The PDK used here is IHP SG13G2 with a modified .lib file: the timing, capacitance and power values were changed, while the .lef, .gds and wire RC files are unchanged. All results below are for the modified .lib, and differ from what the original PDK gives.

$ cat config.mk
export PLATFORM = ihp-sg13g2
export DESIGN_NAME = tl_initiator_flat
export DESIGN_NICKNAME = d
export VERILOG_FILES = /design/src/rtl/tl_initiator_if.sv /design/src/rtl/tl_initiator.sv /design/src/flat_wrapper.sv
export SDC_FILE = /design/constraint.sdc
export NUM_CORES = 1
export LEC_CHECK = 0
export BUFFER_PORTS_ARGS = -buffer_cell sg13g2_buf_2
export CAP_MARGIN = 5
export CORE_UTILIZATION = 45
export CTS_BUF_LIST = sg13g2_buf_16
export DETAILED_ROUTE_END_ITERATION = 12
export LIB_FILES = /design/modified/sg13g2_stdcell_typ_1p20V_25C.lib
export PLACE_DENSITY = 0.78
export SLEW_MARGIN = 0
export SYNTH_ARGS = -nofsm -noshare
export SYNTH_HDL_FRONTEND = slang
export SYNTH_SLANG_ARGS = --single-unit
$ cat constraint.sdc
create_clock -name clk -period 1.2 [get_ports clk]
set_input_delay 0.06 -clock clk [delete_from_list [all_inputs] [get_ports clk]]
set_output_delay 0.06 -clock clk [all_outputs]
set_load 0.05 [all_outputs]
$ cat src/rtl/tl_initiator_if.sv
// TileLink-UL A/D channel bundle (64-bit data, 8-bit source) for a single initiator/responder pair.
interface tl_initiator_if;
   logic        a_valid;
   logic        a_ready;
   logic [2:0]  a_opcode;
   logic [2:0]  a_param;
   logic [2:0]  a_size;
   logic [7:0]  a_source;
   logic [63:0] a_address;
   logic [7:0]  a_mask;
   logic [63:0] a_data;
   logic        a_corrupt;

   logic        d_valid;
   logic        d_ready;
   logic [2:0]  d_opcode;
   logic [1:0]  d_param;
   logic [2:0]  d_size;
   logic [7:0]  d_source;
   logic        d_sink;
   logic        d_denied;
   logic [63:0] d_data;
   logic        d_corrupt;

   modport master (
      output a_valid, a_opcode, a_param, a_size, a_source, a_address, a_mask, a_data, a_corrupt,
      output d_ready,
      input  a_ready,
      input  d_valid, d_opcode, d_param, d_size, d_source, d_sink, d_denied, d_data, d_corrupt
   );

   modport slave (
      input  a_valid, a_opcode, a_param, a_size, a_source, a_address, a_mask, a_data, a_corrupt,
      input  d_ready,
      output a_ready,
      output d_valid, d_opcode, d_param, d_size, d_source, d_sink, d_denied, d_data, d_corrupt
   );
endinterface

$ cat src/rtl/tl_initiator.sv
// Single-outstanding TileLink-UL initiator: req/rsp port to Get/PutFullData with alignment
// checking, D-channel source matching and a response timeout.
module tl_initiator #(
   parameter logic [7:0]  SOURCE_ID = 8'd0,
   parameter int unsigned TIMEOUT   = 1024
) (
   input  logic          clk,
   input  logic          rst_n,
   input  logic          req_valid,
   output logic          req_ready,
   input  logic          req_write,
   input  logic [63:0]   req_addr,
   input  logic [1:0]    req_size,
   input  logic [63:0]   req_wdata,
   output logic          rsp_valid,
   input  logic          rsp_ready,
   output logic [63:0]   rsp_rdata,
   output logic          rsp_err,
   tl_initiator_if.master bus
);

   localparam logic [2:0] TlGet         = 3'd4;
   localparam logic [2:0] TlPutFullData = 3'd0;

   typedef enum logic [1:0] {StIdle, StReq, StResp, StDone} state_e;

   state_e      state_q, state_d;
   logic        req_ready_q, req_ready_d;
   logic        rsp_valid_q, rsp_valid_d;
   logic [63:0] rsp_rdata_q, rsp_rdata_d;
   logic        rsp_err_q, rsp_err_d;
   logic        a_valid_q, a_valid_d;
   logic        d_ready_q, d_ready_d;
   logic [2:0]  a_opcode_q, a_opcode_d;
   logic [2:0]  a_size_q, a_size_d;
   logic [7:0]  a_source_q, a_source_d;
   logic [63:0] a_address_q, a_address_d;
   logic [7:0]  a_mask_q, a_mask_d;
   logic [63:0] a_data_q, a_data_d;
   logic [31:0] cnt_q, cnt_d;

   function automatic logic [7:0] size_to_mask(logic [1:0] size);
      unique case (size)
         2'd0:    return 8'h01;
         2'd1:    return 8'h03;
         2'd2:    return 8'h0F;
         default: return 8'hFF;
      endcase
   endfunction

   function automatic logic [63:0] expand_mask(logic [7:0] m);
      logic [63:0] r;
      for (int i = 0; i < 8; i++) r[i*8 +: 8] = {8{m[i]}};
      return r;
   endfunction

   function automatic logic misaligned(logic [2:0] lsb, logic [1:0] size);
      unique case (size)
         2'd0:    return 1'b0;
         2'd1:    return lsb[0];
         2'd2:    return |lsb[1:0];
         default: return |lsb;
      endcase
   endfunction

   logic d_hit, timed_out;
   assign d_hit     = bus.d_valid && d_ready_q && (bus.d_source == SOURCE_ID);
   assign timed_out = (TIMEOUT != 0) && (cnt_q == 32'(TIMEOUT - 1));

   always_comb begin
      state_d     = state_q;
      req_ready_d = req_ready_q;
      rsp_valid_d = rsp_valid_q;
      rsp_rdata_d = rsp_rdata_q;
      rsp_err_d   = rsp_err_q;
      a_valid_d   = a_valid_q;
      d_ready_d   = d_ready_q;
      a_opcode_d  = a_opcode_q;
      a_size_d    = a_size_q;
      a_source_d  = a_source_q;
      a_address_d = a_address_q;
      a_mask_d    = a_mask_q;
      a_data_d    = a_data_q;
      cnt_d       = cnt_q;
      unique case (state_q)
         StIdle: begin
            if (req_valid && req_ready_q) begin
               req_ready_d = 1'b0;
               a_opcode_d  = req_write ? TlPutFullData : TlGet;
               a_size_d    = {1'b0, req_size};
               a_source_d  = SOURCE_ID;
               a_address_d = req_addr;
               a_mask_d    = size_to_mask(req_size);
               a_data_d    = req_write ? (req_wdata & expand_mask(size_to_mask(req_size))) : '0;
               cnt_d       = '0;
               if (misaligned(req_addr[2:0], req_size)) begin
                  state_d     = StDone;
                  rsp_valid_d = 1'b1;
                  rsp_err_d   = 1'b1;
                  rsp_rdata_d = '0;
               end else begin
                  state_d   = StReq;
                  a_valid_d = 1'b1;
               end
            end
         end
         StReq: begin
            if (bus.a_ready) begin
               a_valid_d = 1'b0;
               d_ready_d = 1'b1;
               state_d   = StResp;
            end
         end
         StResp: begin
            // A matching D beat takes priority over timeout expiry in the same cycle
            if (d_hit) begin
               rsp_rdata_d = (a_opcode_q == TlGet) ? (bus.d_data & expand_mask(a_mask_q)) : '0;
               rsp_err_d   = bus.d_denied | bus.d_corrupt;
               rsp_valid_d = 1'b1;
               d_ready_d   = 1'b0;
               state_d     = StDone;
            end else if (timed_out) begin
               rsp_rdata_d = '0;
               rsp_err_d   = 1'b1;
               rsp_valid_d = 1'b1;
               d_ready_d   = 1'b0;
               state_d     = StDone;
            end else begin
               cnt_d = cnt_q + 32'd1;
            end
         end
         StDone: begin
            if (rsp_ready) begin
               rsp_valid_d = 1'b0;
               req_ready_d = 1'b1;
               state_d     = StIdle;
            end
         end
         default: state_d = StIdle;
      endcase
   end

   always_ff @(posedge clk or negedge rst_n) begin
      if (!rst_n) begin
         state_q     <= StIdle;
         req_ready_q <= 1'b1;
         rsp_valid_q <= 1'b0;
         rsp_rdata_q <= '0;
         rsp_err_q   <= 1'b0;
         a_valid_q   <= 1'b0;
         d_ready_q   <= 1'b0;
         a_opcode_q  <= '0;
         a_size_q    <= '0;
         a_source_q  <= '0;
         a_address_q <= '0;
         a_mask_q    <= '0;
         a_data_q    <= '0;
         cnt_q       <= '0;
      end else begin
         state_q     <= state_d;
         req_ready_q <= req_ready_d;
         rsp_valid_q <= rsp_valid_d;
         rsp_rdata_q <= rsp_rdata_d;
         rsp_err_q   <= rsp_err_d;
         a_valid_q   <= a_valid_d;
         d_ready_q   <= d_ready_d;
         a_opcode_q  <= a_opcode_d;
         a_size_q    <= a_size_d;
         a_source_q  <= a_source_d;
         a_address_q <= a_address_d;
         a_mask_q    <= a_mask_d;
         a_data_q    <= a_data_d;
         cnt_q       <= cnt_d;
      end
   end

   assign req_ready     = req_ready_q;
   assign rsp_valid     = rsp_valid_q;
   assign rsp_rdata     = rsp_rdata_q;
   assign rsp_err       = rsp_err_q;
   assign bus.a_valid   = a_valid_q;
   assign bus.a_opcode  = a_opcode_q;
   assign bus.a_param   = '0;
   assign bus.a_size    = a_size_q;
   assign bus.a_source  = a_source_q;
   assign bus.a_address = a_address_q;
   assign bus.a_mask    = a_mask_q;
   assign bus.a_data    = a_data_q;
   assign bus.a_corrupt = 1'b0;
   assign bus.d_ready   = d_ready_q;

   // d_opcode is deliberately not checked; the other D fields carry nothing we need
   logic unused_d;
   assign unused_d = ^{bus.d_opcode, bus.d_param, bus.d_size, bus.d_sink};

endmodule
$ cat src/flat_wrapper.sv
// flat-port wrapper written by rule: the top's interface ports become plain ports
module tl_initiator_flat 
#(
   parameter logic [7:0]  SOURCE_ID = 8'd0,
   parameter int unsigned TIMEOUT   = 1024
)
  (clk, rst_n, req_valid, req_ready, req_write, req_addr, req_size, req_wdata, rsp_valid, rsp_ready, rsp_rdata, rsp_err, bus_a_valid, bus_a_opcode, bus_a_param, bus_a_size, bus_a_source, bus_a_address, bus_a_mask, bus_a_data, bus_a_corrupt, bus_d_ready, bus_a_ready, bus_d_valid, bus_d_opcode, bus_d_param, bus_d_size, bus_d_source, bus_d_sink, bus_d_denied, bus_d_data, bus_d_corrupt);
  tl_initiator_if bus_i ();
  input  logic clk;
  input  logic rst_n;
  input  logic req_valid;
  output logic req_ready;
  input  logic req_write;
  input  logic [63:0] req_addr;
  input  logic [1:0] req_size;
  input  logic [63:0] req_wdata;
  output logic rsp_valid;
  input  logic rsp_ready;
  output logic [63:0] rsp_rdata;
  output logic rsp_err;
  output wire logic [$bits(bus_i.a_valid)-1:0] bus_a_valid;
  output wire logic [$bits(bus_i.a_opcode)-1:0] bus_a_opcode;
  output wire logic [$bits(bus_i.a_param)-1:0] bus_a_param;
  output wire logic [$bits(bus_i.a_size)-1:0] bus_a_size;
  output wire logic [$bits(bus_i.a_source)-1:0] bus_a_source;
  output wire logic [$bits(bus_i.a_address)-1:0] bus_a_address;
  output wire logic [$bits(bus_i.a_mask)-1:0] bus_a_mask;
  output wire logic [$bits(bus_i.a_data)-1:0] bus_a_data;
  output wire logic [$bits(bus_i.a_corrupt)-1:0] bus_a_corrupt;
  output wire logic [$bits(bus_i.d_ready)-1:0] bus_d_ready;
  input wire logic [$bits(bus_i.a_ready)-1:0] bus_a_ready;
  input wire logic [$bits(bus_i.d_valid)-1:0] bus_d_valid;
  input wire logic [$bits(bus_i.d_opcode)-1:0] bus_d_opcode;
  input wire logic [$bits(bus_i.d_param)-1:0] bus_d_param;
  input wire logic [$bits(bus_i.d_size)-1:0] bus_d_size;
  input wire logic [$bits(bus_i.d_source)-1:0] bus_d_source;
  input wire logic [$bits(bus_i.d_sink)-1:0] bus_d_sink;
  input wire logic [$bits(bus_i.d_denied)-1:0] bus_d_denied;
  input wire logic [$bits(bus_i.d_data)-1:0] bus_d_data;
  input wire logic [$bits(bus_i.d_corrupt)-1:0] bus_d_corrupt;
  assign bus_a_valid = bus_i.a_valid;
  assign bus_a_opcode = bus_i.a_opcode;
  assign bus_a_param = bus_i.a_param;
  assign bus_a_size = bus_i.a_size;
  assign bus_a_source = bus_i.a_source;
  assign bus_a_address = bus_i.a_address;
  assign bus_a_mask = bus_i.a_mask;
  assign bus_a_data = bus_i.a_data;
  assign bus_a_corrupt = bus_i.a_corrupt;
  assign bus_d_ready = bus_i.d_ready;
  assign bus_i.a_ready = bus_a_ready;
  assign bus_i.d_valid = bus_d_valid;
  assign bus_i.d_opcode = bus_d_opcode;
  assign bus_i.d_param = bus_d_param;
  assign bus_i.d_size = bus_d_size;
  assign bus_i.d_source = bus_d_source;
  assign bus_i.d_sink = bus_d_sink;
  assign bus_i.d_denied = bus_d_denied;
  assign bus_i.d_data = bus_d_data;
  assign bus_i.d_corrupt = bus_d_corrupt;
  tl_initiator #(.SOURCE_ID(SOURCE_ID), .TIMEOUT(TIMEOUT)) u_core (.clk(clk), .rst_n(rst_n), .req_valid(req_valid), .req_ready(req_ready), .req_write(req_write), .req_addr(req_addr), .req_size(req_size), .req_wdata(req_wdata), .rsp_valid(rsp_valid), .rsp_ready(rsp_ready), .rsp_rdata(rsp_rdata), .rsp_err(rsp_err), .bus(bus_i));
endmodule
$ cat ihp-sg13g2_excerpts/config.mk
# Excerpt of ihp-sg13g2/config.mk
# The design's config.mk overrides what is set with ?=.
export DONT_USE_CELLS += \
sg13g2_lgcp_1 \
sg13g2_sighold \
sg13g2_slgcp_1 \
sg13g2_dfrbp_2
export IO_PLACER_V ?= Metal2
export IO_PLACER_H ?= Metal3
export MIN_ROUTING_LAYER    ?= Metal2
export MAX_ROUTING_LAYER    ?= Metal5
$ cat ihp-sg13g2_excerpts/tech.lef
# Excerpt of ihp-sg13g2/lef/sg13g2_tech.lef
LAYER Metal1
  TYPE ROUTING ;
  DIRECTION HORIZONTAL ;
  PITCH 0.42 ;
  WIDTH 0.16 ;
END Metal1
LAYER Metal2
  TYPE ROUTING ;
  DIRECTION VERTICAL ;
  PITCH 0.48 ;
  WIDTH 0.20 ;
END Metal2
LAYER Metal3
  TYPE ROUTING ;
  DIRECTION HORIZONTAL ;
  PITCH 0.42 ;
  WIDTH 0.20 ;
END Metal3
LAYER Metal4
  TYPE ROUTING ;
  DIRECTION VERTICAL ;
  PITCH 0.48 ;
  WIDTH 0.20 ;
END Metal4
LAYER Metal5
  TYPE ROUTING ;
  DIRECTION HORIZONTAL ;
  PITCH 0.42 ;
  WIDTH 0.20 ;
END Metal5
# Excerpt of ihp-sg13g2/lef/sg13g2_stdcell.lef
SITE CoreSite
  CLASS CORE ;
  SIZE 0.48 BY 3.78 ;
END CoreSite
$ cat ihp-sg13g2_excerpts/setRC.tcl
# Excerpt of ihp-sg13g2/setRC.tcl
# kohm/um and pF/um, for estimates until the routed wires are extracted.
set_layer_rc -layer Metal2 -resistance 2.53519E-03 -capacitance 1.69121E-04
set_layer_rc -layer Metal3 -resistance 1.54329E-03 -capacitance 1.82832E-04
set_layer_rc -layer Metal4 -resistance 6.31424E-04 -capacitance 1.66454E-04
set_layer_rc -layer Metal5 -resistance 6.84051E-04 -capacitance 8.57431E-05
set_wire_rc -signal -resistance 2.07259E-03 -capacitance 1.73072E-04
set_wire_rc -clock -resistance 2.48603E-03 -capacitance 1.44812E-04
$ cat ihp-sg13g2_excerpts/modified/cells.lib
/* Modified .lib (not the original IHP SG13G2 values) */
/* Excerpt of the modified library that the flow read. It holds, for a selection of cell families,
   the type with the most instances after synthesis of the first run. It also covers part of the
   worst setup path after synthesis of the first run. Some of that path's arcs have their delay
   table, with only the index points near the path's slews and loads. Of an arc's conditions, only
   those that set its delay on the path are kept. The other tables are samples, cut to their first
   index points. Other cells, attributes and tables are omitted. */
/* /design/modified/sg13g2_stdcell_typ_1p20V_25C.lib (modified) */
library (sg13g2_stdcell_typ_1p20V_25C) {
  delay_model : table_lookup;
  capacitive_load_unit (1,pf);
  leakage_power_unit : "1pW";
  time_unit : "1ns";
  voltage_unit : "1V";
  nom_voltage : 1.2;
  power_lut_template (POWER_7x7ds1) {
    variable_1 : input_transition_time;
    variable_2 : total_output_net_capacitance;
  }
  lu_table_template (TIMING_DELAY_7x7ds1) {
    variable_1 : input_net_transition;
    variable_2 : total_output_net_capacitance;
  }
  power_lut_template (passive_POWER_7x1ds1) {
    variable_1 : input_transition_time;
  }
  cell (sg13g2_a22oi_1) {
    area : 10.8486;
    cell_leakage_power : 51.3801;
    pin (Y) {
      direction : "output";
      function : "!((A1*A2)+(B1*B2))";
      timing () {
        related_pin : "A1";
        timing_sense : negative_unate;
        timing_type : combinational;
        cell_rise (TIMING_DELAY_7x7ds1) {
          index_1 ("0.0186, 0.0966");
          index_2 ("0.001, 0.0234");
          values ( \
            "0.0848982, 0.291314", \
            "0.128784, 0.343604" \
          );
        }
      }
    }
    pin (A1) {
      direction : "input";
      capacitance : 0.00279325;
      rise_capacitance : 0.00277251;
      fall_capacitance : 0.00281399;
    }
    pin (A2) {
      direction : "input";
      capacitance : 0.00278612;
      rise_capacitance : 0.00283235;
      fall_capacitance : 0.0027399;
    }
    pin (B1) {
      direction : "input";
      capacitance : 0.00273408;
      rise_capacitance : 0.00285754;
      fall_capacitance : 0.00261063;
    }
    pin (B2) {
      direction : "input";
      capacitance : 0.00271385;
      rise_capacitance : 0.00277091;
      fall_capacitance : 0.0026568;
    }
  }
  cell (sg13g2_and2_1) {
    area : 9.072;
    cell_leakage_power : 86.6943;
    pin (X) {
      direction : "output";
      function : "(A*B)";
    }
    pin (A) {
      direction : "input";
      capacitance : 0.00203405;
      rise_capacitance : 0.0020355;
      fall_capacitance : 0.00203259;
    }
    pin (B) {
      direction : "input";
      capacitance : 0.0020289;
      rise_capacitance : 0.0020716;
      fall_capacitance : 0.00198619;
    }
  }
  cell (sg13g2_and4_1) {
    area : 14.5152;
    pin (X) {
      direction : "output";
      function : "(A*B*C*D)";
      timing () {
        related_pin : "D";
        timing_sense : positive_unate;
        timing_type : combinational;
        cell_rise (TIMING_DELAY_7x7ds1) {
          index_1 ("0.0966, 0.174");
          index_2 ("0.001, 0.0234");
          values ( \
            "0.202819, 0.303526", \
            "0.227658, 0.329631" \
          );
        }
      }
    }
    pin (A) {
      direction : "input";
      capacitance : 0.00189582;
      rise_capacitance : 0.00188512;
      fall_capacitance : 0.00190651;
    }
    pin (B) {
      direction : "input";
      capacitance : 0.00199663;
      rise_capacitance : 0.00202421;
      fall_capacitance : 0.00196905;
    }
    pin (C) {
      direction : "input";
      capacitance : 0.00199295;
      rise_capacitance : 0.00202798;
      fall_capacitance : 0.00195793;
    }
    pin (D) {
      direction : "input";
      capacitance : 0.00199932;
      rise_capacitance : 0.0020419;
      fall_capacitance : 0.00195674;
    }
  }
  cell (sg13g2_buf_1) {
    area : 7.2576;
    cell_leakage_power : 43.0236;
    pin (X) {
      direction : "output";
      function : "A";
      timing () {
        related_pin : "A";
        timing_sense : positive_unate;
        timing_type : combinational;
        cell_fall (TIMING_DELAY_7x7ds1) {
          index_1 ("0.0186, 0.0966");
          index_2 ("0.001, 0.0234");
          values ( \
            "0.0437396, 0.0895495", \
            "0.0709495, 0.117973" \
          );
        }
      }
    }
    pin (A) {
      direction : "input";
      capacitance : 0.00178808;
      rise_capacitance : 0.00181126;
      fall_capacitance : 0.0017649;
    }
  }
  cell (sg13g2_dfrbpq_1) {
    area : 48.9888;
    cell_leakage_power : 311.415;
    pin (Q) {
      direction : "output";
      function : "IQ";
      timing () {
        related_pin : "CLK";
        timing_sense : non_unate;
        timing_type : rising_edge;
        cell_rise (TIMING_DELAY_7x7ds1) {
          index_1 ("0.0186, 0.0966");
          index_2 ("0.001, 0.0234, 0.039");
          values ( \
            "0.128176, 0.181676, 0.217195", \
            "0.158984, 0.212956, 0.24857" \
          );
        }
      }
    }
    pin (CLK) {
      direction : "input";
      capacitance : 0.00185569;
      rise_capacitance : 0.00198946;
      fall_capacitance : 0.00169961;
      internal_power () {
        rise_power (passive_POWER_7x1ds1) {
          index_1 ("0.0186, 0.0966");
          values ( \
            "0.00839557, 0.00810198" \
          );
        }
      }
    }
    pin (D) {
      direction : "input";
      capacitance : 0.000951145;
      rise_capacitance : 0.000944385;
      fall_capacitance : 0.000957912;
    }
    pin (RESET_B) {
      direction : "input";
      capacitance : 0.00340806;
      rise_capacitance : 0.00341472;
      fall_capacitance : 0.00340251;
    }
    ff (IQ,IQN) {
      clear : "RESET_B'";
      clocked_on : "CLK";
      next_state : "D";
    }
  }
  cell (sg13g2_inv_1) {
    area : 5.4432;
    cell_leakage_power : 24.5712;
    pin (Y) {
      direction : "output";
      function : "!(A)";
      timing () {
        related_pin : "A";
        timing_sense : negative_unate;
        timing_type : combinational;
        cell_rise (TIMING_DELAY_7x7ds1) {
          index_1 ("0.0186, 0.0966, 0.174");
          index_2 ("0.001, 0.0234, 0.039");
          values ( \
            "0.0217986, 0.0899907, 0.135825", \
            "0.0422234, 0.135022, 0.182683", \
            "0.0524269, 0.170692, 0.223911" \
          );
        }
      }
    }
    pin (A) {
      direction : "input";
      capacitance : 0.0029248;
      rise_capacitance : 0.00297758;
      fall_capacitance : 0.00287202;
    }
  }
  cell (sg13g2_mux2_1) {
    area : 18.144;
    cell_leakage_power : 137.95;
    pin (X) {
      direction : "output";
      function : "(!S*A0)+(S*A1)";
      timing () {
        related_pin : "S";
        timing_sense : negative_unate;
        timing_type : combinational;
        when : "(A0 * !A1)";
        cell_fall (TIMING_DELAY_7x7ds1) {
          index_1 ("0.0186, 0.0966, 0.174");
          index_2 ("0.001, 0.0234, 0.039");
          values ( \
            "0.135835, 0.20059, 0.235995", \
            "0.168552, 0.233237, 0.268761", \
            "0.189401, 0.25397, 0.28964" \
          );
        }
      }
      internal_power () {
        related_pin : "S";
        rise_power (POWER_7x7ds1) {
          index_1 ("0.0186, 0.0966");
          index_2 ("0.001, 0.0234, 0.039");
          values ( \
            "0.010166, 0.0105923, 0.0106231", \
            "0.0100637, 0.0104683, 0.0105337" \
          );
        }
      }
    }
    pin (A0) {
      direction : "input";
      capacitance : 0.00266933;
      rise_capacitance : 0.00271009;
      fall_capacitance : 0.00262856;
    }
    pin (A1) {
      direction : "input";
      capacitance : 0.00276923;
      rise_capacitance : 0.00280982;
      fall_capacitance : 0.00272863;
    }
    pin (S) {
      direction : "input";
      capacitance : 0.0048483;
      rise_capacitance : 0.00489273;
      fall_capacitance : 0.00480387;
    }
  }
  cell (sg13g2_nand2_1) {
    area : 7.2576;
    cell_leakage_power : 41.4353;
    pin (Y) {
      direction : "output";
      function : "!(A*B)";
    }
    pin (A) {
      direction : "input";
      capacitance : 0.00222217;
      rise_capacitance : 0.00225428;
      fall_capacitance : 0.00219005;
    }
    pin (B) {
      direction : "input";
      capacitance : 0.00229315;
      rise_capacitance : 0.00238394;
      fall_capacitance : 0.00220235;
    }
  }
  cell (sg13g2_nand4_1) {
    area : 10.8864;
    pin (Y) {
      direction : "output";
      function : "!(A*B*C*D)";
      timing () {
        related_pin : "D";
        timing_sense : negative_unate;
        timing_type : combinational;
        cell_fall (TIMING_DELAY_7x7ds1) {
          index_1 ("0.0186, 0.0966, 0.174");
          index_2 ("0.001, 0.0234");
          values ( \
            "0.0953997, 0.300023", \
            "0.125113, 0.333483", \
            "0.145475, 0.360451" \
          );
        }
      }
    }
    pin (A) {
      direction : "input";
      capacitance : 0.00221069;
      rise_capacitance : 0.0022349;
      fall_capacitance : 0.00218648;
    }
    pin (B) {
      direction : "input";
      capacitance : 0.00231796;
      rise_capacitance : 0.00239237;
      fall_capacitance : 0.00224354;
    }
    pin (C) {
      direction : "input";
      capacitance : 0.00233238;
      rise_capacitance : 0.00241658;
      fall_capacitance : 0.00224818;
    }
    pin (D) {
      direction : "input";
      capacitance : 0.00230949;
      rise_capacitance : 0.00240338;
      fall_capacitance : 0.00221561;
    }
  }
  cell (sg13g2_nor2_1) {
    area : 7.2576;
    cell_leakage_power : 38.1448;
    pin (Y) {
      direction : "output";
      function : "!(A+B)";
    }
    pin (A) {
      direction : "input";
      capacitance : 0.00288865;
      rise_capacitance : 0.00286157;
      fall_capacitance : 0.00291572;
    }
    pin (B) {
      direction : "input";
      capacitance : 0.00277311;
      rise_capacitance : 0.00284313;
      fall_capacitance : 0.00270307;
    }
  }
  cell (sg13g2_nor4_1) {
    area : 10.8864;
    pin (Y) {
      direction : "output";
      function : "!(A+B+C+D)";
      timing () {
        related_pin : "C";
        timing_sense : negative_unate;
        timing_type : combinational;
        cell_rise (TIMING_DELAY_7x7ds1) {
          index_1 ("0.0186, 0.0966");
          index_2 ("0.001, 0.0234");
          values ( \
            "0.0790814, 0.295284", \
            "0.0984685, 0.316213" \
          );
        }
      }
    }
    pin (A) {
      direction : "input";
      capacitance : 0.00283741;
      rise_capacitance : 0.00280478;
      fall_capacitance : 0.00287004;
    }
    pin (B) {
      direction : "input";
      capacitance : 0.00285285;
      rise_capacitance : 0.00284418;
      fall_capacitance : 0.00286151;
    }
    pin (C) {
      direction : "input";
      capacitance : 0.00282371;
      rise_capacitance : 0.00283686;
      fall_capacitance : 0.00281056;
    }
    pin (D) {
      direction : "input";
      capacitance : 0.00269096;
      rise_capacitance : 0.00277824;
      fall_capacitance : 0.00260369;
    }
  }
  cell (sg13g2_o21ai_1) {
    area : 9.072;
    cell_leakage_power : 75.984;
    pin (Y) {
      direction : "output";
      function : "!((A1+A2)*B1)";
      timing () {
        related_pin : "A1";
        timing_sense : negative_unate;
        timing_type : combinational;
        cell_rise (TIMING_DELAY_7x7ds1) {
          index_1 ("0.0186, 0.0966");
          index_2 ("0.001, 0.0234, 0.039");
          values ( \
            "0.102267, 0.342149, 0.506406", \
            "0.145883, 0.391729, 0.556418" \
          );
        }
      }
      internal_power () {
        related_pin : "B1";
        rise_power (POWER_7x7ds1) {
          index_1 ("0.0186, 0.0966, 0.174");
          index_2 ("0.001, 0.0234, 0.039");
          values ( \
            "0.00127734, 0.0016647, 0.00165895", \
            "0.00116167, 0.00148667, 0.00151607", \
            "0.0012735, 0.00137757, 0.00148041" \
          );
        }
      }
    }
    pin (A1) {
      direction : "input";
      capacitance : 0.00252866;
      rise_capacitance : 0.00259813;
      fall_capacitance : 0.00245919;
    }
    pin (A2) {
      direction : "input";
      capacitance : 0.00250545;
      rise_capacitance : 0.00264566;
      fall_capacitance : 0.00236525;
    }
    pin (B1) {
      direction : "input";
      capacitance : 0.00240722;
      rise_capacitance : 0.00247472;
      fall_capacitance : 0.00233973;
    }
  }
  cell (sg13g2_or3_1) {
    area : 12.7008;
    cell_leakage_power : 68.2769;
    pin (X) {
      direction : "output";
      function : "(A+B+C)";
    }
    pin (A) {
      direction : "input";
      capacitance : 0.00181596;
      rise_capacitance : 0.00182337;
      fall_capacitance : 0.00180856;
    }
    pin (B) {
      direction : "input";
      capacitance : 0.00176934;
      rise_capacitance : 0.00179507;
      fall_capacitance : 0.00174362;
    }
    pin (C) {
      direction : "input";
      capacitance : 0.00168216;
      rise_capacitance : 0.00174957;
      fall_capacitance : 0.00161475;
    }
  }
  cell (sg13g2_or4_1) {
    area : 14.5152;
    pin (X) {
      direction : "output";
      function : "(A+B+C+D)";
      timing () {
        related_pin : "A";
        timing_sense : positive_unate;
        timing_type : combinational;
        cell_fall (TIMING_DELAY_7x7ds1) {
          index_1 ("0.0186, 0.0966");
          index_2 ("0.001, 0.0234");
          values ( \
            "0.218, 0.319752", \
            "0.248637, 0.350364" \
          );
        }
      }
    }
    pin (A) {
      direction : "input";
      capacitance : 0.00181149;
      rise_capacitance : 0.00182071;
      fall_capacitance : 0.00180228;
    }
    pin (B) {
      direction : "input";
      capacitance : 0.001748;
      rise_capacitance : 0.00177257;
      fall_capacitance : 0.00172344;
    }
    pin (C) {
      direction : "input";
      capacitance : 0.00172507;
      rise_capacitance : 0.00176076;
      fall_capacitance : 0.00168939;
    }
    pin (D) {
      direction : "input";
      capacitance : 0.0016676;
      rise_capacitance : 0.0017406;
      fall_capacitance : 0.00159461;
    }
  }
  cell (sg13g2_tielo) {
    area : 7.2576;
    cell_leakage_power : 21.4038;
    pin (L_LO) {
      direction : "output";
      function : "0";
    }
  }
}
# results with the modified .lib
-- Use of the excerpt's cells after synthesis of the first run
- instances and area (library cell ; number ; total area (um^2)):
    dfrbpq_1 ; 237 ; 11610.3
    inv_1 ; 153 ; 832.8
    o21ai_1 ; 99 ; 898.1
    buf_1 ; 89 ; 645.9
    mux2_1 ; 85 ; 1542.2
    nand2_1 ; 78 ; 566.1
    a22oi_1 ; 41 ; 444.8
    nor2_1 ; 31 ; 225.0
    nor4_1 ; 30 ; 326.6
    and2_1 ; 20 ; 181.4
    nand4_1 ; 17 ; 185.1
    and4_1 ; 16 ; 232.2
    or3_1 ; 13 ; 165.1
    or4_1 ; 1 ; 14.5
    tielo ; 1 ; 7.3
    other types (18) ; 108 ; 1413.4
    total ; 1019 ; 19291.0

-- Slew, load and delay along the worst setup path after synthesis of the first run
No wires, ideal clock.
- path type: register to register
- clock arrival at the launching flip-flop: 0.0000 ns
- arcs (library cell ; arc ; transitions ; input slew (ns) ; fanout ; output load (pF) ; cell delay (ns)):
    dfrbpq_1 ; CLK->Q ; rise->rise ; 0.0000 ; 4 ; 0.0093 ; 0.1407
    nand4_1 ; D->Y ; rise->fall ; 0.0403 ; 1 ; 0.0018 ; 0.1107
    buf_1 ; A->X ; fall->fall ; 0.0714 ; 5 ; 0.0160 ; 0.0934
    or4_1 ; A->X ; fall->fall ; 0.0490 ; 1 ; 0.0018 ; 0.2334
    buf_1 ; A->X ; fall->fall ; 0.0448 ; 4 ; 0.0111 ; 0.0737
    nor4_1 ; C->Y ; fall->rise ; 0.0369 ; 3 ; 0.0069 ; 0.1403
    and4_1 ; D->X ; rise->rise ; 0.1462 ; 1 ; 0.0049 ; 0.2364
    mux2_1 ; S->X ; rise->fall ; 0.0567 ; 1 ; 0.0010 ; 0.1517
- arrival time: 1.1804 ns
- data required time: 1.1008 ns
- setup slack: -0.0796 ns

# results with the modified .lib
==> impl_metrics.json, run 1 <==
{
  "synth_comb_area_leader": "simple AND/OR/NAND/NOR gates",
  "die_w_um": 242,
  "layout_commonest_cell": "buf_2",
  "hold_path_end": "u_core.rsp_rdata[15]",
  "finalCritPeriodShare": 1.19,
  "reg2regPathDepth": 8,
  "drtIter0Drc": 613,
  "slowest_delay_ns": 0.25,
  "final_max_slew_viol_count": 0,
  "h-tree-depth": 3,
  "grt_use_total": 0.108,
  "dp_hpwl_mm": 40.7,
  "final_cell_mix": "475 x buf_2, 233 x dfrbpq_1, 168 x buf_1, 153 x inv_1, 99 x o21ai_1",
  "drc": 0,
  "ys_warn_count": 1,
  "netlist_instances": 1019,
  "leakage_nw": 487,
  "synth.distinct_cells": 33,
  "worstHoldPathType": "in2reg",
  "io_buffers": 418,
  "cap_viol_max_count": 0,
  "r2r_end": "u_core.cnt_q[28]",
  "syn_to_final_growth_pct": 38.5,
  "taps": 0,
  "die_y_um": 242,
  "drt_wl_total_mm": 51.0,
  "power_density_mw_per_mm2": 998,
  "tightest_slew_ns": 0.239,
  "cts_tree": "done",
  "synth_compound_area_frac": 0.0878,
  "critPathMostFrequentCell": "or3_1",
  "muxShareOfSynthArea": 0.0799,
  "setup_slack_ns": -0.224,
  "clock_sinks": 237,
  "critPathLaunchType": "flop",
  "drv_fanout": 0,
  "endpoint_kind": "flop",
  "coreArea_mm2": 0.0421,
  "vias_per_cell": 5.93,
  "first_pass_iters": 4,
  "layout.nets": 1864,
  "path_clk_slew_ns": 0.02,
  "synthSimpleGateAreaFrac": 0.130,
  "power.total_w": 0.0267,
  "crit_arrival_ns": 1.51,
  "crit_type": "reg2reg",
  "gp_congestion": 0.564,
  "ir_worst_vdd_mv": 16.8,
  "clockRootBuffer": "buf_16",
  "cts_buffers": 39,
  "core.rowCount": 54,
  "antenna_found_initial": 0,
  "synthFlopType": "dfrbpq_1",
  "avgSynthCellArea_um2": 18.9,
  "io_pins": 443,
  "dp.cells": 1579,
  "clk_latency_ns": 0.19,
  "cts_buffer_depth": 3,
  "fin_area_mm2": 0.0267,
  "cp-startpoint": "u_core.cnt_q[22]",
  "fin_cells": 1645,
  "worstHoldStart": "bus_d_data[15]",
  "initial_core_util": 0.458,
  "num_antenna_cells": 0,
  "overflow": 0,
  "yosysSeqAreaShare": 0.602,
  "vias": 9749,
  "r2r_start": "u_core.cnt_q[22]",
  "synth-xor-area-share": 0,
  "crit_chain": "nor4_1 > nand4_1 > buf_1 > or3_1 > buf_8 > buf_16 > a221oi_1 > or3_1",
  "min_path_cells": 3,
  "grt_pass1_vias": 9701,
  "drtAntennaViolNets": 0,
  "postPlaceCellArea_mm2": 0.0239,
  "wire_per_inst_um": 31.0,
  "die_area_mm2": 0.0586,
  "hold_viol": 0,
  "syn_area_mm2": 0.0193,
  "rsz0062_at_grt": "yes",
  "worstPathRequired_ns": 1.29,
  "grt_pass1_wl_mm": 73.0,
  "drive_gt1_frac": 0.350,
  "worst_path_max_delay_cell": "a221oi_1",
  "fill_cells": 1942,
  "crit_fanout": 6,
  "grt_max_degree": 9,
  "relSlewSlack": 0.905,
  "min_period_ns": 1.42,
  "violations": "negative setup slack",
  "fin_skew_ns": 0.00473,
  "outcome": "finished, violations left",
  "regToRegSetupSlack_ns": -0.22,
  "ys_ff_latch": 237,
  "whs_ns": 0.0319,
  "max_freq_ghz": 0.702,
  "finalSetupViolCount": 91
}
synthesized netlist by cell type, types with 17 or more instances:
library cell  instances  area share
dfrbpq_1            237        0.60
inv_1               153       0.043
o21ai_1              99       0.047
buf_1                89       0.033
mux2_1               85       0.080
nand2_1              78       0.029
a22oi_1              41       0.023
nand3_1              39       0.018
nor2_1               31       0.012
nor4_1               30       0.017
and2_1               20      0.0094
nand4_1              17      0.0096
final cells by class:
class / count / area [um^2] / area share
repair buffers: 676 / 6410 / 0.240
clock inverters: 1 / 7.26 / 0.000272
tie cells: 15 / 109 / 0.00407
clock buffers: 41 / 1860 / 0.0696
inverters: 154 / 840 / 0.0314
multi-input cells: 521 / 5870 / 0.220
flip-flops and latches: 237 / 11600 / 0.435
worst max path at each step:
stage                                 to  depth (start not counted)
finish                  u_core.cnt_q[28]                          8
global route        u_core.rsp_rdata[42]                          9
CTS                 u_core.rsp_rdata[48]                          9
detailed placement  u_core.rsp_rdata[24]                          9
global placement    u_core.rsp_rdata[12]                          9
floorplan               u_core.cnt_q[24]                          9
critical path: cells and delay by family (launching register included):
family	cells	cell delay [ns]
and+or+nand+nor	4	0.69
DFF	1	0.14
AOI/OAI and AO/OA	1	0.25
buffers and inverters	3	0.25
cell families (layout without fill, tap and decap cells):
family / count (synthesis) / after routing
and+or+nand+nor: 269 / 269
buffers and inverters: 260 / 872
DFF: 237 / 237
AOI/OAI and AO/OA: 167 / 167
muxes: 85 / 85
other: 1 / 15
repair_timing:
item	CTS	global route
resized for setup	44	57
pin swaps	37	46
setup endpoints to repair	110	153
setup buffers	16	17
hold buffers	0	0
where the power goes:
group	internal (W)	total, W	switching (W)
Sequential	0.0106	0.0113	0.000755
Combinational	0.00326	0.00952	0.00626
Clock	0.00393	0.00583	0.00190
metal layers:
metal | routed length, um | vias to the layer above | track usage
Metal3 | 21500 | 334 | 0.162
Metal1 | - | 4850 | -
Metal2 | 27000 | 4565 | 0.274
Metal4 | 2460 | 0 | 0.00574
Metal5 | 0 | - | 0
state kept, by name (all words and copies together), names as in the netlist:
signal / count
u_core.bus.a_address: 64
u_core.bus.a_data: 64
u_core.rsp_rdata: 64
u_core.cnt_q: 32
u_core.bus.a_mask: 4
u_core.state_q: 2
u_core.bus.a_opcode: 1
u_core.bus.a_size: 1
u_core.bus.a_valid: 1
u_core.bus.d_ready: 1
u_core.req_ready: 1
u_core.rsp_err: 1
u_core.rsp_valid: 1
through the flow:
step	setup TNS, ns	utilization	worst slack (ns)
after global placement	-11.37	0.567	-0.178
after CTS	-11.12	0.622	-0.173
final	-13.50	0.634	-0.224
after detailed placement	-12.52	0.567	-0.208
after global routing	-22.58	0.634	-0.299
after floorplan	-0.301	-	-0.0316
No activity file was read; power rests on OpenSTA's default activity.
==> run 2: changes to the inputs <==
Settings changed: CELL_PAD_IN_SITES_DETAIL_PLACEMENT from default to 1, CELL_PAD_IN_SITES_GLOBAL_PLACEMENT from default to 2, CORE_UTILIZATION 45 to 29, PLACE_DENSITY 0.78 to 0.77.
# results with the modified .lib
==> run 2 against run 1 <==
- the run still ends with negative setup slack unresolved
- routed wire length increased by 11%
- cell area grew 0.75%
- sequential power barely moved
- sequential share of layout area down 0.32 points
- count of clock-buffer cells in the layout unchanged
- sequential cell count unchanged
- utilization shrank 22 points
- largest cell class unchanged
- highest routed layer unchanged
==> impl_metrics.json, run 2 (synthesis gave the netlist of run 1 again) <==
{
  "cts_tree": "done",
  "max_freq_ghz": 0.723,
  "critPathLaunchType": "flop",
  "drc": 0,
  "swShare": 0.340,
  "min_period_ns": 1.38,
  "leakage_nw": 943,
  "gp_congestion": 0.500,
  "cts_buffers": 39,
  "io_buffers": 418,
  "r2r_start": "u_core.cnt_q[6]",
  "clockRootBuffer": "buf_16",
  "finalCritPeriodShare": 1.15,
  "busiest_layer": "Metal2",
  "power_density_mw_per_mm2": 1000,
  "rsz0062_at_grt": "yes",
  "drv_fanout": 0,
  "grt_pass1_vias": 10396,
  "coreArea_mm2": 0.0652,
  "relSlewSlack": 0.881,
  "h-tree-depth": 3,
  "fin_skew_ns": 0.00809,
  "path_clk_slew_ns": 0.02,
  "violations": "negative setup slack",
  "min_path_cells": 2,
  "first_pass_iters": 6,
  "layout_commonest_cell": "buf_2",
  "die_area_mm2": 0.0858,
  "final_cell_mix": "480 x buf_2, 232 x dfrbpq_1, 179 x buf_1, 153 x inv_1, 99 x o21ai_1",
  "power_frac_seq": 0.417,
  "drtIter0Drc": 370,
  "ir_worst_vdd_mv": 14.0,
  "regToRegSetupSlack_ns": -0.18,
  "antenna_found_initial": 0,
  "use_metal2": 0.201,
  "tightest_slew_ns": 0.299,
  "vias_per_cell": 5.70,
  "cap_viol_max_count": 0,
  "dp_hpwl_mm": 46.1,
  "final_max_slew_viol_count": 0,
  "grt_use_total": 0.0825,
  "cts_buffer_depth": 3,
  "setup_slack_ns": -0.184,
  "cts-hold-fix-buffers": 0,
  "grt_util_metal3": 0.135,
  "clockPowerShare": 0.221,
  "drive_gt1_frac": 0.350,
  "grt_pass1_wl_mm": 81.4,
  "crit_type": "reg2reg",
  "crit_fanout": 5,
  "finalSetupViolCount": 94,
  "wire_per_inst_um": 34.2,
  "clock_sinks": 237,
  "hold_viol": 0,
  "drtAntennaViolNets": 0,
  "drt_wl_total_mm": 56.9,
  "outcome": "finished, violations left",
  "power.total_w": 0.0270,
  "layout.nets": 1881,
  "r2r_end": "u_core.cnt_q[30]",
  "grt_max_degree": 9,
  "initial_core_util": 0.296,
  "worstHoldPathType": "in2reg",
  "taps": 0,
  "worstPathRequired_ns": 1.29,
  "reg2regPathDepth": 8,
  "die_y_um": 293,
  "fill_cells": 4458,
  "core.rowCount": 67,
  "die_w_um": 293,
  "crit_arrival_ns": 1.47,
  "whs_ns": 0.0296,
  "overflow": 0,
  "num_antenna_cells": 0,
  "endpoint_kind": "flop",
  "worstHoldStart": "req_addr[49]",
  "combPwrFrac": 0.362,
  "clk_latency_ns": 0.20,
  "hold_path_end": "u_core.bus.a_address[49]",
  "vias": 9479,
  "use_metal4": 0.000697,
  "io_pins": 443,
  "syn_to_final_growth_pct": 39.5,
  "p_int_w": 0.0179,
  "switchingPower_w": 0.00919
}
run 2: what timing repair did:
item / 4_1_cts / 5_1_grt
pin swaps: 50 / 31
cloned: 0 / 0
setup endpoints to repair: 110 / 133
gates resized for setup: 71 / 45
setup buffers: 19 / 9
run 2: worst max-delay path, cell delays in order, from the launching register on:
cell      delay (ns)
dfrbpq_1        0.14
and4_1          0.20
nand4_1         0.12
buf_2           0.10
or3_1           0.17
buf_4           0.09
buf_2           0.07
a221oi_1        0.23
or3_1           0.16
run 2: layer usage:
layer,share of wire,wire length (um),up-vias
Metal5,0,0,-
Metal4,0.013,738,0
Metal3,0.46,25900,92
Metal2,0.53,30200,4516
Metal1,-,-,4871
run 2: area by class of cell:
class                           instances  area [um^2]  share of cell area
Sequential cell                       237        11600               0.432
Timing Repair Buffer                  693         6600               0.245
Multi-Input combinational cell        521         5880               0.218
Clock buffer                           41         1860              0.0691
Inverter                              154          840              0.0312
Tie cell                               15          109             0.00404
Clock inverter                          1         7.26            0.000270
run 2: worst max-delay path by stage:
| stage | endpoint | cells past startpoint | start | slack (ns) |
|---|---|---|---|---|
| 2_1_floorplan | u_core.cnt_q[24] | 9 | u_core.cnt_q[0] | -0.03 |
| 3_5_place_dp | u_core.rsp_rdata[4] | 9 | u_core.cnt_q[3] | -0.24 |
| 5_1_grt | u_core.cnt_q[30] | 8 | u_core.cnt_q[6] | -0.27 |
| 6_report | u_core.cnt_q[30] | 8 | u_core.cnt_q[6] | -0.18 |
| 3_3_place_gp | u_core.rsp_rdata[25] | 9 | u_core.cnt_q[14] | -0.22 |
| 4_1_cts | u_core.cnt_q[28] | 8 | u_core.cnt_q[6] | -0.17 |
run 2: power groups by stage:
stage          clock network (W)  logic (W)  registers, W
6_report                 0.00597    0.00980        0.0113
5_1_grt                  0.00637     0.0104        0.0115
4_1_cts                  0.00605    0.00970        0.0113
3_5_place_dp                   0    0.00901        0.0113
3_3_place_gp                   0    0.00890        0.0112
2_1_floorplan                  0    0.00304        0.0144
run 2: metrics by stage:
stage	TNS (ns)	utilization	cells	area [um^2]	setup slack [ns]
CTS	-10.62	0.408	1654	26600	-0.168
global placement	-15.85	0.368	1594	24000	-0.224
detailed placement	-15.88	0.368	1594	24000	-0.239
finish	-10.65	0.413	1662	26900	-0.184
floorplan	-0.301	-	1033	19500	-0.0316
global route	-18.36	0.413	1662	26900	-0.267
==> run 3: changes to the inputs <==
Settings changed: CORE_UTILIZATION 29 to 30, CTS_BUF_LIST sg13g2_buf_16 to sg13g2_buf_8, PLACE_DENSITY 0.77 to 0.8.
# results with the modified .lib
==> run 3 against run 2 <==
- the flow still finishes with violations (negative setup slack)
- total power down 7.5%
- first-iteration DRC count rose by 7.0%
- clock skew up 0.0033 ns
- non-clock buffer count is 20 higher
- sequential share of layout area increased by 0.62 points
- via count increased by 1.0%
- clock power shrank 37%
- worst setup slack got worse by 0.00053 ns
- maximum frequency about the same
- cell area shrank 1.4%
- hold slack worse by 0.013 ns
- sequential power barely moved
==> impl_metrics.json, run 3 (synthesis gave the netlist of run 1 again) <==
{
  "endpoint_kind": "flop",
  "clockRootBuffer": "buf_8",
  "max_freq_ghz": 0.722,
  "setup_slack_ns": -0.184,
  "r2r_start": "u_core.cnt_q[10]",
  "gp_congestion": 0.606,
  "io_buffers": 418,
  "drt_wl_total_mm": 56.4,
  "vias": 9577,
  "cts_buffer_depth": 3,
  "critPathLaunchType": "flop",
  "finalSetupViolCount": 90,
  "fill_cells": 4408,
  "worstHoldPathType": "in2reg",
  "cp_top_family": "simple AND/OR/NAND/NOR gates",
  "worstPathRequired_ns": 1.30,
  "wire_per_inst_um": 33.4,
  "slowest_delay_ns": 0.25,
  "vias_per_cell": 5.68,
  "fin_skew_ns": 0.0114,
  "drv_fanout": 0,
  "clock_sinks": 237,
  "drc": 0,
  "final_cell_mix": "476 x buf_2, 231 x dfrbpq_1, 177 x buf_1, 157 x inv_1, 99 x o21ai_1",
  "grt_pass1_wl_mm": 82.3,
  "outcome": "finished, violations left",
  "grt_max_degree": 9,
  "clk_latency_ns": 0.21,
  "grt_pass1_vias": 10469,
  "path_buf_inv": 5,
  "reg2regPathDepth": 10,
  "finish.utilization": 0.421,
  "critPathMostFrequentCell": "buf_8",
  "cts_buffers": 40,
  "worstHoldStart": "bus_d_data[15]",
  "layout_commonest_cell": "buf_2",
  "leakage_nw": 893,
  "endpoint": "u_core.rsp_rdata[60]",
  "die_y_um": 289,
  "worst_path_max_delay_cell": "or3_1",
  "h-tree-depth": 3,
  "first_pass_iters": 4,
  "path_clk_slew_ns": 0.02,
  "r2r_end": "u_core.rsp_rdata[60]",
  "antenna_found_initial": 0,
  "overflow": 0,
  "multi_input_area_mm2": 0.00587,
  "violations": "negative setup slack",
  "cts_tree": "done",
  "crit_cells": 10,
  "layout.nets": 1902,
  "num_antenna_cells": 0,
  "ir_worst_vdd_mv": 21.7,
  "crit_chain": "nor4_2 > buf_2 > nand4_1 > or3_1 > buf_1 > a21oi_2 > buf_8 > buf_16 > buf_8 > o21ai_1",
  "min_period_ns": 1.38,
  "final_max_slew_viol_count": 0,
  "pre_cts_ws_ns": -0.229,
  "register_area_mm2": 0.0116,
  "power_density_mw_per_mm2": 943,
  "relSlewSlack": 0.892,
  "drive_gt1_frac": 0.349,
  "hold_viol": 0,
  "initial_core_util": 0.306,
  "die_w_um": 289,
  "regToRegSetupSlack_ns": -0.18,
  "drtAntennaViolNets": 0,
  "drtIter0Drc": 396,
  "postPlaceCellArea_mm2": 0.0240,
  "coreArea_mm2": 0.0631,
  "crit_arrival_ns": 1.48,
  "crit_fanout": 7,
  "grt_use_total": 0.0852,
  "cap_viol_max_count": 0,
  "rsz0062_at_grt": "yes",
  "cp-startpoint": "u_core.cnt_q[10]",
  "die_area_mm2": 0.0833,
  "dp_hpwl_mm": 45.7,
  "finalCritPeriodShare": 1.15,
  "core.rowCount": 66,
  "syn_to_final_growth_pct": 37.6,
  "fin_area_mm2": 0.0265,
  "crit_type": "reg2reg",
  "taps": 0,
  "tightest_slew_ns": 0.270,
  "io_pins": 443
}
run 3: stage by stage:
step           TNS (ns)  power (W)  hold slack (ns)  cells
6_report         -11.76     0.0250           0.0161   1686
5_1_grt          -17.82     0.0262         0.000143   1686
3_5_place_dp     -13.73     0.0204            0.226   1591
4_1_cts           -9.28     0.0251         0.000581   1671
2_1_floorplan    -0.301     0.0174            0.140   1033
3_3_place_gp      -9.95     0.0202            0.222   1591
run 3: worst min-delay path by stage:
stage | endpoint | slack, ns | depth (start not counted)
after global routing | u_core.bus.a_address[17] | 0.0001 | 2
after floorplan | u_core.bus.a_address[0] | 0.14 | 0
final | u_core.rsp_rdata[15] | 0.02 | 3
after global placement | u_core.rsp_rdata[48] | 0.22 | 3
after CTS | u_core.bus.a_address[17] | 0.0006 | 2
after detailed placement | u_core.bus.a_address[8] | 0.23 | 2
run 3: layout make-up:
type                            instances  share of cell area
Inverter                              154              0.0317
Clock inverter                          5             0.00123
Multi-Input combinational cell        521               0.221
Timing Repair Buffer                  713               0.268
Clock buffer                           41              0.0364
Sequential cell                       237               0.438
Tie cell                               15             0.00410
run 3: worst register-to-register path: cells and delay by family (launching register included):
kind	cells	stage delay, ns
buffers and inverters	5	0.38
AO/OA/AOI/OAI	2	0.23
AND/OR/NAND/NOR	3	0.51
flip-flops	1	0.15
run 3: report_power, final:
part           switching [W]  internal, W
Clock                0.00175      0.00201
Combinational        0.00643      0.00356
Sequential          0.000729       0.0105
Total                0.00891       0.0161
run 3: per-layer routing:
layer	part of all wire	wire length, um	vias up	GRT usage
Metal1	-	-	4908	-
Metal2	0.53	30200	4510	0.209
Metal3	0.45	25100	159	0.138
Metal4	0.019	1090	0	0.000562
Metal5	0	0	-	0
run 3: repair_timing:
item                                   CTS  global route
gates resized for setup                 88            31
setup buffers                           24            12
pin swaps                               58            42
hold buffers                            11             6
endpoints found under the hold margin   11             6
setup endpoints to repair              126           181
